==> src/rtl/spm_product_collector.sv <==
`default_nettype none
// ============================================================================
// Module   : spm_product_collector
// Brief    : Collects the LSB-first serial product of the SPM core into a
//            2*WIDTH-bit parallel word and offers it with valid/ready.
// Revision : 1.0 - initial release
// ============================================================================
module spm_product_collector #(
  parameter int WIDTH = 32
) (
  input  logic               clk,
  input  logic               rst,
  input  logic               start,
  input  logic               p_serial,
  input  logic               ready,
  output logic [2*WIDTH-1:0] product,
  output logic               valid,
  output logic               busy
);

  localparam int c_pw = 2 * WIDTH;
  localparam int c_cw = $clog2(c_pw);
  localparam logic [c_cw-1:0] c_last = c_cw'(c_pw - 1);
  localparam logic [c_cw-1:0] c_one  = c_cw'(1);

  typedef enum logic [1:0] {
    S_IDLE  = 2'd0,
    S_SHIFT = 2'd1,
    S_DONE  = 2'd2
  } state_t;

  state_t          r_state;
  state_t          w_state_nxt;
  logic [c_cw-1:0] r_cnt;
  logic [c_cw-1:0] w_cnt_nxt;
  logic [c_pw-1:0] r_sr;
  logic [c_pw-1:0] w_sr_nxt;
  logic [c_pw-1:0] w_shifted;
  logic [c_pw-1:0] r_product;
  logic            r_valid;
  logic            r_busy;
  logic            w_load;

  // New bit enters at the top; after c_pw shifts bit k sits at position k.
  assign w_shifted = {p_serial, r_sr[c_pw-1:1]};

  always_comb begin
    w_state_nxt = r_state;
    w_cnt_nxt   = r_cnt;
    w_sr_nxt    = r_sr;
    w_load      = 1'b0;
    case (r_state)
      S_IDLE: begin
        if (start) begin
          w_state_nxt = S_SHIFT;
          w_cnt_nxt   = '0;
          w_sr_nxt    = '0;
        end
      end
      S_SHIFT: begin
        if (start) begin
          // Restart: the bit presented alongside start is dropped.
          w_cnt_nxt = '0;
          w_sr_nxt  = '0;
        end else if (r_cnt == c_last) begin
          w_load      = 1'b1;
          w_state_nxt = S_DONE;
          w_cnt_nxt   = r_cnt + c_one;
          w_sr_nxt    = w_shifted;
        end else begin
          w_cnt_nxt = r_cnt + c_one;
          w_sr_nxt  = w_shifted;
        end
      end
      S_DONE: begin
        if (ready) begin
          if (start) begin
            w_state_nxt = S_SHIFT;
            w_cnt_nxt   = '0;
            w_sr_nxt    = '0;
          end else begin
            w_state_nxt = S_IDLE;
          end
        end
      end
      default: begin
        w_state_nxt = S_IDLE;
      end
    endcase
  end

  always_ff @(posedge clk or posedge rst) begin
    if (rst) begin
      r_state   <= S_IDLE;
      r_cnt     <= '0;
      r_sr      <= '0;
      r_product <= '0;
      r_valid   <= 1'b0;
      r_busy    <= 1'b0;
    end else begin
      r_state <= w_state_nxt;
      r_cnt   <= w_cnt_nxt;
      r_sr    <= w_sr_nxt;
      if (w_load) begin
        r_product <= w_shifted;
      end
      // Flags are decoded from the next state so they line up with it.
      r_valid <= (w_state_nxt == S_DONE);
      r_busy  <= (w_state_nxt == S_SHIFT);
    end
  end

  assign product = r_product;
  assign valid   = r_valid;
  assign busy    = r_busy;

endmodule
`default_nettype wire

==> config.mk <==
export PLATFORM = asap7
export DESIGN_NAME = spm_product_collector
export DESIGN_NICKNAME = d
export VERILOG_FILES = /design/src/rtl/spm_product_collector.sv
export SDC_FILE = /design/constraint.sdc
export NUM_CORES = 1
export LEC_CHECK = 0
export ABC_AREA = 1
export BUFFER_PORTS_ARGS = -buffer_cell BUFx4_ASAP7_75t_R
export CORE_MARGIN = 1
export CORE_UTILIZATION = 50
export CORNER = BC
export CTS_CLUSTER_SIZE = 8
export DETAILED_ROUTE_END_ITERATION = 10
export PLACE_DENSITY_LB_ADDON = 0.15
export SKIP_CTS_REPAIR_TIMING = 1
export SLEW_MARGIN = 5
export SYNTH_ARGS = -nofsm -noshare
export SYNTH_HDL_FRONTEND = slang
export SYNTH_SLANG_ARGS = --single-unit
==> constraint.sdc <==
# times in ps, capacitances in fF
create_clock -name clk -period 970 [get_ports clk]
set_clock_uncertainty 5 [all_clocks]
set_input_delay 194 -clock clk [delete_from_list [all_inputs] [get_ports clk]]
set_output_delay 194 -clock clk [all_outputs]
set_load 1 [all_outputs]
==> summary.txt, run 1 <==
GPL Wtd Cong -> 0.5225
initial core utilization -> 51.07%
FF/Latch Area -> 51.18 um^2
XOR/XNOR Fraction of Synth Area -> 0.1575%
pwr dens -> 3011 nW/um^2
Max-slew headroom -> 21.12%
Post-route DRC -> 0
worst hold-check path type -> reg -> reg
Yosys reg bits -> 135
ANT nets after route -> 0
vias per inst -> 6.308
adder and majority cell fraction of the synthesized area -> 0%
Seq/Total Area, Yosys -> 50.25%
worst setup path category -> in -> reg
worst vdd ir -> 1.242 mV
layout cell share with drive strength beyond 1 -> 22.32%
maxcap violations -> 0
status -> completed
die area -> 264.7 um^2
placed cell count -> 874
largest family of logic cells by synthesized area -> simple AND/OR/NAND/NOR gates
YS warnings -> 1
DP HPWL -> 993.3 um
worst slew pin tran -> 252.4 ps
Reg clk slew, reported paths -> 11 ps
Multi-input gate area -> 39.75 um^2
final setup violation count -> 0
first drt pass iteration count -> 3
worst endpoint data arrival time -> 486 ps
Required @ worst endpoint -> 1007 ps
final hold vios -> 0
M3 GRT Util -> 14.61%
fmax -> 2.226 GHz
leakage power -> 56.29 nW
post-layout util -> 59.74%
CTS Sinks -> 135
CTS root buffer -> BUFx4
WL final -> 1.545 mm
Crit. End Element -> flop
M2 GRT Util -> 18.02%
final slew viol count -> 0
Clock Latency Late Sink -> 62 ps
TNS Setup -> 0 ps
post-synthesis compound-gate area fraction -> 17.21%
CTS buffer count -> 17
vias in the first global route -> 5479
Filler cells -> 1001
Die Width -> 16.27 um
RSZ-0062 raised after global routing -> no
post-route insts no fill -> 906
All-Layer GR Usage -> 7.624%
vias -> 5715
overall power -> 0.3586 mW
first-pass GRT wire length -> 2.644 mm
simple-gate portion of the synthesized area -> 21.66%
GR Overflow Total -> 0
Critical Path Source Type -> input port
post-route clock period utilization -> 46.32%
top cells by area, synth -> DFFASRHQNx1 50%, NAND3x2 8.6%, OAI21x1 7.7%, NAND2x1 5.8%, INVx1 5.8%
Post-Syn Instances -> 603
layer with the highest usage -> M2
CTS tree -> done
Yosys top cell area share -> 50.25%
post-synthesis cell area -> 101.8 um^2
Mapped Avg Cell Area -> 0.1689 um^2
initial DRC count -> 134
Hold WS -> 39.13 ps
Area growth, synth to finish -> 16.97%
core area -> 199.4 um^2
Max Buffers Root-to-Sink -> 2
Nets -> 794
H-tree Lvls -> 4
PortBufs -> 70
largest net degree at the start of global routing -> 78
Final Critical Period -> 449.3 ps
area leader, netlist -> DFFASRHQNx1
number of diodes -> 0
M4 GRT Util -> 2.604%
row cnt -> 52
unique cell type count in the Yosys netlist -> 28
I/O pin count -> 71
WL/cell -> 1.705 um
Die Span Y -> 16.27 um
crit-path max FO -> 64
## layer usage
layer	wire [um]	part of all wire (%)	vias to the layer above
M4	102	6.6	57
M6	0	0	0
M5	45	2.9	0
M2	634	41	3321
M3	762	49	214
M1	-	-	2123
M7	0	0	-
## worst paths after layout
check	start	endpoint	slack, ps	cells past startpoint
min in group asynchronous	rst	product[31]$_DFFE_PP0P_	161	2
worst min register to register	product[20]$_DFFE_PP0P_	product[20]$_DFFE_PP0P_	39	3
worst min-delay path	product[20]$_DFFE_PP0P_	product[20]$_DFFE_PP0P_	39	3
max in group asynchronous	rst	r_sr[53]$_DFFE_PP0P_	676	3
worst max-delay path	start	product[33]$_DFFE_PP0P_	521	7
worst max register to register	r_state[1]$_DFF_PP0_	product[10]$_DFFE_PP0P_	552	5
## registers in the layout, indices dropped and copies added (netlist names)
name / cells
product: 64
r_sr: 63
r_state: 2
r_cnt: 6
## power by group
| group | internal, mW | switching, mW |
|---|---|---|
| Sequential | 0.115 | 0.000852 |
| Clock | 0.147 | 0.0815 |
| Combinational | 0.00189 | 0.0121 |
| Total | 0.264 | 0.0945 |
## layout make-up
cell class / instances / share of cell area (%)
sequential: 135 / 42.96
tie: 135 / 4.957
clock inverter: 5 / 0.3060
clock buffer: 27 / 4.308
multi-input combinational: 288 / 33.37
inverter: 137 / 5.141
tap: 104 / 2.546
timing repair buffer: 75 / 6.414
## placed cells by master (no fill, tap or decap), types with 16 or more instances in the layout
cell type | synthesis | final
AO22x1 | 35 | 35
AO22x2 | 29 | 29
BUFx10 | 0 | 16
BUFx4 | 2 | 71
DFFASRHQNx1 | 135 | 135
INVx1 | 134 | 132
NAND2x1 | 68 | 68
NAND3x1 | 36 | 36
NAND3x2 | 30 | 30
OAI21x1 | 67 | 67
TIEHIx1 | 1 | 135
## critical path, stage by stage
cell and delay, ps:
BUFx4 17, INVx1 10, NAND3x1 19, NOR2x2 59, INVx4 80, OAI21x1 18, NAND2x1 13
## cells by family (layout without fill, tap and decap cells)
logic type	count (synthesis)	after routing
other cells	1	135
compound gates	139	139
flops	135	135
simple gates	148	148
xor+xnor	1	1
buf+inv	179	244
## cells in the mapped netlist
library cell,count
NAND3x1,36
OR2x2,1
OAI22x1,2
BUFx4f,7
AO22x1,35
BUFx2,16
BUFx3,8
AO22x2,29
BUFx8,1
NAND3x2,30
TIEHIx1,1
BUFx12f,5
AOI21x1,2
INVx4,1
BUFx6f,3
DFFASRHQNx1,135
NOR3x1,1
INVx1,134
NOR2x2,3
AO21x1,3
OA21x2,1
NAND2x1,68
OAI21x1,67
NAND2x2,2
NOR2x1,7
XNOR2x2,1
INVx2,2
BUFx4,2
## through the flow
step / cell area [um^2] / worst slack [ps]
6_report: 119.1 / 520.7
5_1_grt: 119.1 / 545.4
3_3_place_gp: 113.6 / 504.8
2_1_floorplan: 107.7 / 519.3
4_1_cts: 119.1 / 560.8
3_5_place_dp: 113.6 / 499.1
No activity file was read; power rests on OpenSTA's default activity.
==> run 2, diff against run 1 <==
==> constraint.sdc (replaced) <==
# times in ps, capacitances in fF
create_clock -name clk -period 393 [get_ports clk]
set_clock_uncertainty 5 [all_clocks]
set_input_delay 78.6 -clock clk [delete_from_list [all_inputs] [get_ports clk]]
set_output_delay 78.6 -clock clk [all_outputs]
set_load 1 [all_outputs]
==> summary.txt, run 2 (synthesis results as in run 1) <==
status -> completed
Filler cells -> 1028 (+2.7%)
worst hold-check path type -> in -> reg
GR Overflow Total -> 0 (unchanged)
All-Layer GR Usage -> 7.792% (+0.17 points)
final setup violation count -> 0 (unchanged)
Largest stage delay, worst path -> 57 ps (-23 ps)
Critical Path Source Type -> flop
crit path cell chain -> NOR2x2, NAND2x2, NOR2x2, BUFx6f, NAND3x1, NAND2x1
number of diodes -> 0 (unchanged)
worst vdd ir -> 3.622 mV (+190%)
I/O pin count -> 71 (unchanged)
first drt pass iteration count -> 3 (unchanged)
largest net degree at the start of global routing -> 67 (-14%)
DP HPWL -> 993.3 um (unchanged)
die area -> 264.7 um^2 (unchanged)
vias -> 5643 (-1.3%)
CP Buf/Inv Count -> 1 (-2)
post-route clock period utilization -> 70.06%
critical path's top delay family -> simple AND/OR/NAND/NOR gates
Crit. End Element -> flop
Max Buffers Root-to-Sink -> 2 (unchanged)
CTS Sinks -> 135 (unchanged)
WL final -> 1.569 mm (+1.6%)
Detail Route M3 WL -> 790 um (+3.7%)
worst reg-to-reg path cell count -> 6 (+1)
layout cell share with drive strength beyond 1 -> 22.51% (+0.19 points)
hold worst-path end -> product[63]$_DFFE_PP0P_
WL/cell -> 1.728 um (+1.3%)
maxcap violations -> 0 (unchanged)
CTS root buffer -> BUFx4
CTS tree -> done
post-layout util -> 59.92% (+0.18 points)
wire length on M2 -> 625 um (-1.4%)
hold path cells -> 3 (unchanged)
Multi-input gate area -> 39.75 um^2 (unchanged)
Crit path top cell by count -> NOR2x2
RSZ-0062 raised after global routing -> no
most frequent cells in the layout -> 135 x DFFASRHQNx1, 135 x TIEHIx1, 132 x INVx1, 71 x BUFx4, 68 x NAND2x1
Die Span Y -> 16.27 um (unchanged)
Hold Startpoint -> p_serial
Slowest cell on crit path -> DFFASRHQNx1
TNS Setup -> 0 ps (unchanged)
Final Critical Period -> 275.4 ps
Area growth, synth to finish -> 17.32%
Clock Latency Late Sink -> 63 ps (about the same)
H-tree Lvls -> 4 (unchanged)
M4 routed WL -> 114 um (+12%)
worst slew pin tran -> 269.8 ps (+17.35 ps)
core area -> 199.4 um^2 (unchanged)
crit-path max FO -> 66 (+3.1%)
Hold WS -> 32.90 ps (-6.228 ps)
fmax -> 3.632 GHz
CTS buffer count -> 17 (unchanged)
initial core utilization -> 51.07% (unchanged)
leakage power -> 56.90 nW (+1.1%)
final hold vios -> 0 (unchanged)
first-pass GRT wire length -> 2.712 mm (+2.6%)
worst endpoint data arrival time -> 325 ps (-162 ps)
Critical R2R Launch -> r_cnt[0]$_DFFE_PP0P_
FF/Latch Area -> 51.18 um^2 (unchanged)
PortBufs -> 70 (unchanged)
Die Width -> 16.27 um (unchanged)
R2R setup slack -> 118 ps (-435 ps)
ANT nets after route -> 0 (unchanged)
pwr dens -> 7474 nW/um^2 (+150%)
final slew viol count -> 0 (unchanged)
Nets -> 796 (+0.25%)
max reg flops -> 64 (unchanged)
Post-route DRC -> 0 (unchanged)
vias per inst -> 6.215 (-1.5%)
vias in the first global route -> 5487 (+0.15%)
Max-slew headroom -> 15.70% (-5.4 points)
worst setup path category -> reg -> reg
initial DRC count -> 106 (-21%)
row cnt -> 52 (unchanged)
Reg clk slew, reported paths -> 12 ps (about the same)
Required @ worst endpoint -> 442 ps (-565 ps)
r2r endpoint -> product[25]$_DFFE_PP0P_
GPL Wtd Cong -> 0.5291 (+1.3%)
==> run 2: routing by layer <==
layer  vias to the layer above  track usage (%)  share of wire (%)
M6                           0                0                  0
M5                           0            2.070                2.4
M3                         218            15.42                 50
M7                           -                0                  0
M1                        2128                -                  -
M2                        3242            17.99                 40
M4                          55            2.768                7.3
==> run 2: how the worst max path moves through the flow <==
stage,from,endpoint,depth (start not counted)
floorplan,rst,product[0]$_DFFE_PP0P_,1
global placement,start,product[31]$_DFFE_PP0P_,7
detailed placement,start,product[31]$_DFFE_PP0P_,7
CTS,r_cnt[2]$_DFFE_PP0P_,product[31]$_DFFE_PP0P_,6
global route,r_cnt[0]$_DFFE_PP0P_,product[12]$_DFFE_PP0P_,6
finish,r_cnt[0]$_DFFE_PP0P_,product[25]$_DFFE_PP0P_,6
==> run 2: through the flow <==
step	instance area (um^2)	worst slack, ps	total power, mW	std cells
after floorplan	107.7	57.70	0.3235	737
after global placement	114.0	118.2	0.3278	876
after detailed placement	114.0	117.7	0.3281	876
after CTS	119.5	145.9	0.8980	908
after global routing	119.5	131.4	0.9198	908
final	119.5	117.6	0.8930	908
==> run 2: area by class of cell <==
| class | instances | share of cell area [%] |
|---|---|---|
| clock buffer | 24 | 4.039 |
| tie | 135 | 4.942 |
| tap | 104 | 2.538 |
| multi-input combinational | 288 | 33.26 |
| inverter | 137 | 5.125 |
| timing repair buffer | 77 | 6.687 |
| sequential | 135 | 42.83 |
| clock inverter | 8 | 0.5735 |
==> run 2: report_power, final <==
group | total (mW) | switching (mW) | internal (mW)
clock network | 0.571 | 0.217 | 0.354
logic | 0.0353 | 0.0300 | 0.00521
registers | 0.287 | 0.00213 | 0.285
==> run 2: worst reg2reg max path: stages (launching register included) <==
cell	delay, ps
DFFASRHQNx1	57
NOR2x2	20
NAND2x2	19
NOR2x2	16
BUFx6f	46
NAND3x1	95
NAND2x1	9
==> run 3, diff against run 2 <==
==> constraint.sdc (replaced) <==
# times in ps, capacitances in fF
create_clock -name clk -period 230 [get_ports clk]
set_clock_uncertainty 5 [all_clocks]
set_input_delay 46 -clock clk [delete_from_list [all_inputs] [get_ports clk]]
set_output_delay 46 -clock clk [all_outputs]
set_load 1 [all_outputs]
==> summary.txt, run 3 (synthesis results as in run 1) <==
status -> completed
I/O pin count -> 71 (unchanged)
Die Span Y -> 16.27 um (unchanged)
pwr dens -> 12270 nW/um^2 (+64%)
Hold Startpoint -> ready
Max Buffers Root-to-Sink -> 2 (unchanged)
final slew viol count -> 0 (unchanged)
ANT nets after route -> 0 (unchanged)
Die Width -> 16.27 um (unchanged)
leakage power -> 60.94 nW (+7.1%)
worst endpoint data arrival time -> 250 ps (-75 ps)
TNS Setup -> 0 ps (unchanged)
Required @ worst endpoint -> 270 ps (-172 ps)
final setup violation count -> 0 (unchanged)
die area -> 264.7 um^2 (unchanged)
post-route clock period utilization -> 91.31% (+21 points)
initial core utilization -> 51.07% (unchanged)
largest net degree at the start of global routing -> 67 (unchanged)
row cnt -> 52 (unchanged)
worst hold-check path type -> in -> reg
Critical R2R Launch -> r_cnt[0]$_DFFE_PP0P_
placed cell count -> 898 (+2.5%)
GPL Wtd Cong -> 0.5413 (+2.3%)
setup slack after layout -> 19.98 ps (-97.67 ps)
CTS Sinks -> 135 (unchanged)
hold path cells -> 3 (unchanged)
GR Overflow Total -> 0 (unchanged)
post-layout util -> 61.22% (+1.3 points)
final hold vios -> 0 (unchanged)
Clock Latency Late Sink -> 61 ps (-2 ps)
Critical path origin -> r_cnt[0]$_DFFE_PP0P_
overall power -> 1.498 mW (+68%)
r2r endpoint -> product[9]$_DFFE_PP0P_
vias -> 5856 (+3.8%)
Post-route DRC -> 0 (unchanged)
PortBufs -> 70 (unchanged)
CTS buffer count -> 17 (unchanged)
maxcap violations -> 0 (unchanged)
crit-path max FO -> 18 (-73%)
vias per inst -> 6.283 (+1.1%)
dpl ws -> 26.62 ps (-91.11 ps)
worst vdd ir -> 4.846 mV (+34%)
post-route insts no fill -> 932 (+2.6%)
worst slew pin tran -> 99.79 ps (-170.0 ps)
CTS root buffer -> BUFx4
Nets -> 820 (+3.0%)
H-tree Lvls -> 4 (unchanged)
core area -> 199.4 um^2 (unchanged)
most frequent cells in the layout -> 135 x DFFASRHQNx1, 135 x TIEHIx1, 132 x INVx1, 71 x BUFx4, 68 x NAND2x1
CTS tree -> done
All-Layer GR Usage -> 7.930% (+0.14 points)
layout cell share with drive strength beyond 1 -> 24.76% (+2.2 points)
initial DRC count -> 93 (-12%)
RSZ-0062 raised after global routing -> no
worst reg-to-reg path cell count -> 7 (+1)
WL/cell -> 1.746 um (+1.0%)
hold worst-path end -> r_state[1]$_DFF_PP0_
first-pass GRT wire length -> 2.751 mm (+1.4%)
vias in the first global route -> 5625 (+2.5%)
Final Critical Period -> 210.0 ps (-65.33 ps)
Reg clk slew, reported paths -> 11 ps (about the same)
number of diodes -> 0 (unchanged)
Area growth, synth to finish -> 19.86%
max reg flops -> 64 (unchanged)
first drt pass iteration count -> 2 (-1)
Max-slew headroom -> 68.81% (+53 points)
R2R setup slack -> 20 ps (-98 ps)
worst setup path category -> reg -> reg
Critical Path Source Type -> flop
DP HPWL -> 1.147 mm (+15%)
fmax -> 4.761 GHz (+31%)
Crit. End Element -> flop
WL final -> 1.627 mm (+3.7%)
-- run 3: cell types whose count changed in the layout (fill, tap and decap cells not counted), sizes merged --
cell / change
BUF: +27
INV: -3
-- run 3: worst max-delay path, cell delays in order (launching register included) --
cell and delay [ps]:
DFFASRHQNx1 55, NOR2x2 20, NAND2x2 19, NOR2x2 16
INVx4 22, BUFx6f 26, OAI21x1 9, NAND2x1 10
-- run 3: per-stage QoR --
stage / cell area, um^2 / hold WS, ps
final: 122.1 / 7.897
after floorplan: 107.7 / 38.74
after global placement: 116.6 / 39.09
after global routing: 122.1 / 4.558
after CTS: 121.9 / -0.7544
after detailed placement: 116.6 / 39.17
-- run 3: area by class of cell --
type	instances	area, um^2
clock buffer	27	4.943
clock inverter	5	0.3791
fill	995	77.33
inverter	137	6.124
multi-input combinational	288	39.75
sequential	135	51.18
tap	104	3.033
tie	135	5.905
timing repair buffer	101	10.76
-- run 3: routing by layer --
layer	track usage [%]	wire, um	vias up
M7	0	0	-
M6	0	0	0
M5	2.194	46	0
M4	2.321	110	56
M3	15.49	811	254
M2	18.97	659	3370
M1	-	-	2176
-- run 3: worst max path at each step --
stage                                          to  slack, ps  depth (start not counted)
after floorplan            product[9]$_DFFE_PP0P_         48                          7
after global placement    product[59]$_DFFE_PP0P_         29                          8
after detailed placement  product[59]$_DFFE_PP0P_         27                          8
after CTS                  product[9]$_DFFE_PP0P_         25                          7
after global routing       product[8]$_DFFE_PP0P_         15                          7
final                      product[9]$_DFFE_PP0P_         20                          7
-- run 3: report_power, final --
part	internal, mW	switching (mW)
logic	0.0118	0.0528
registers	0.487	0.00307
clock network	0.597	0.347
total	1.10	0.402
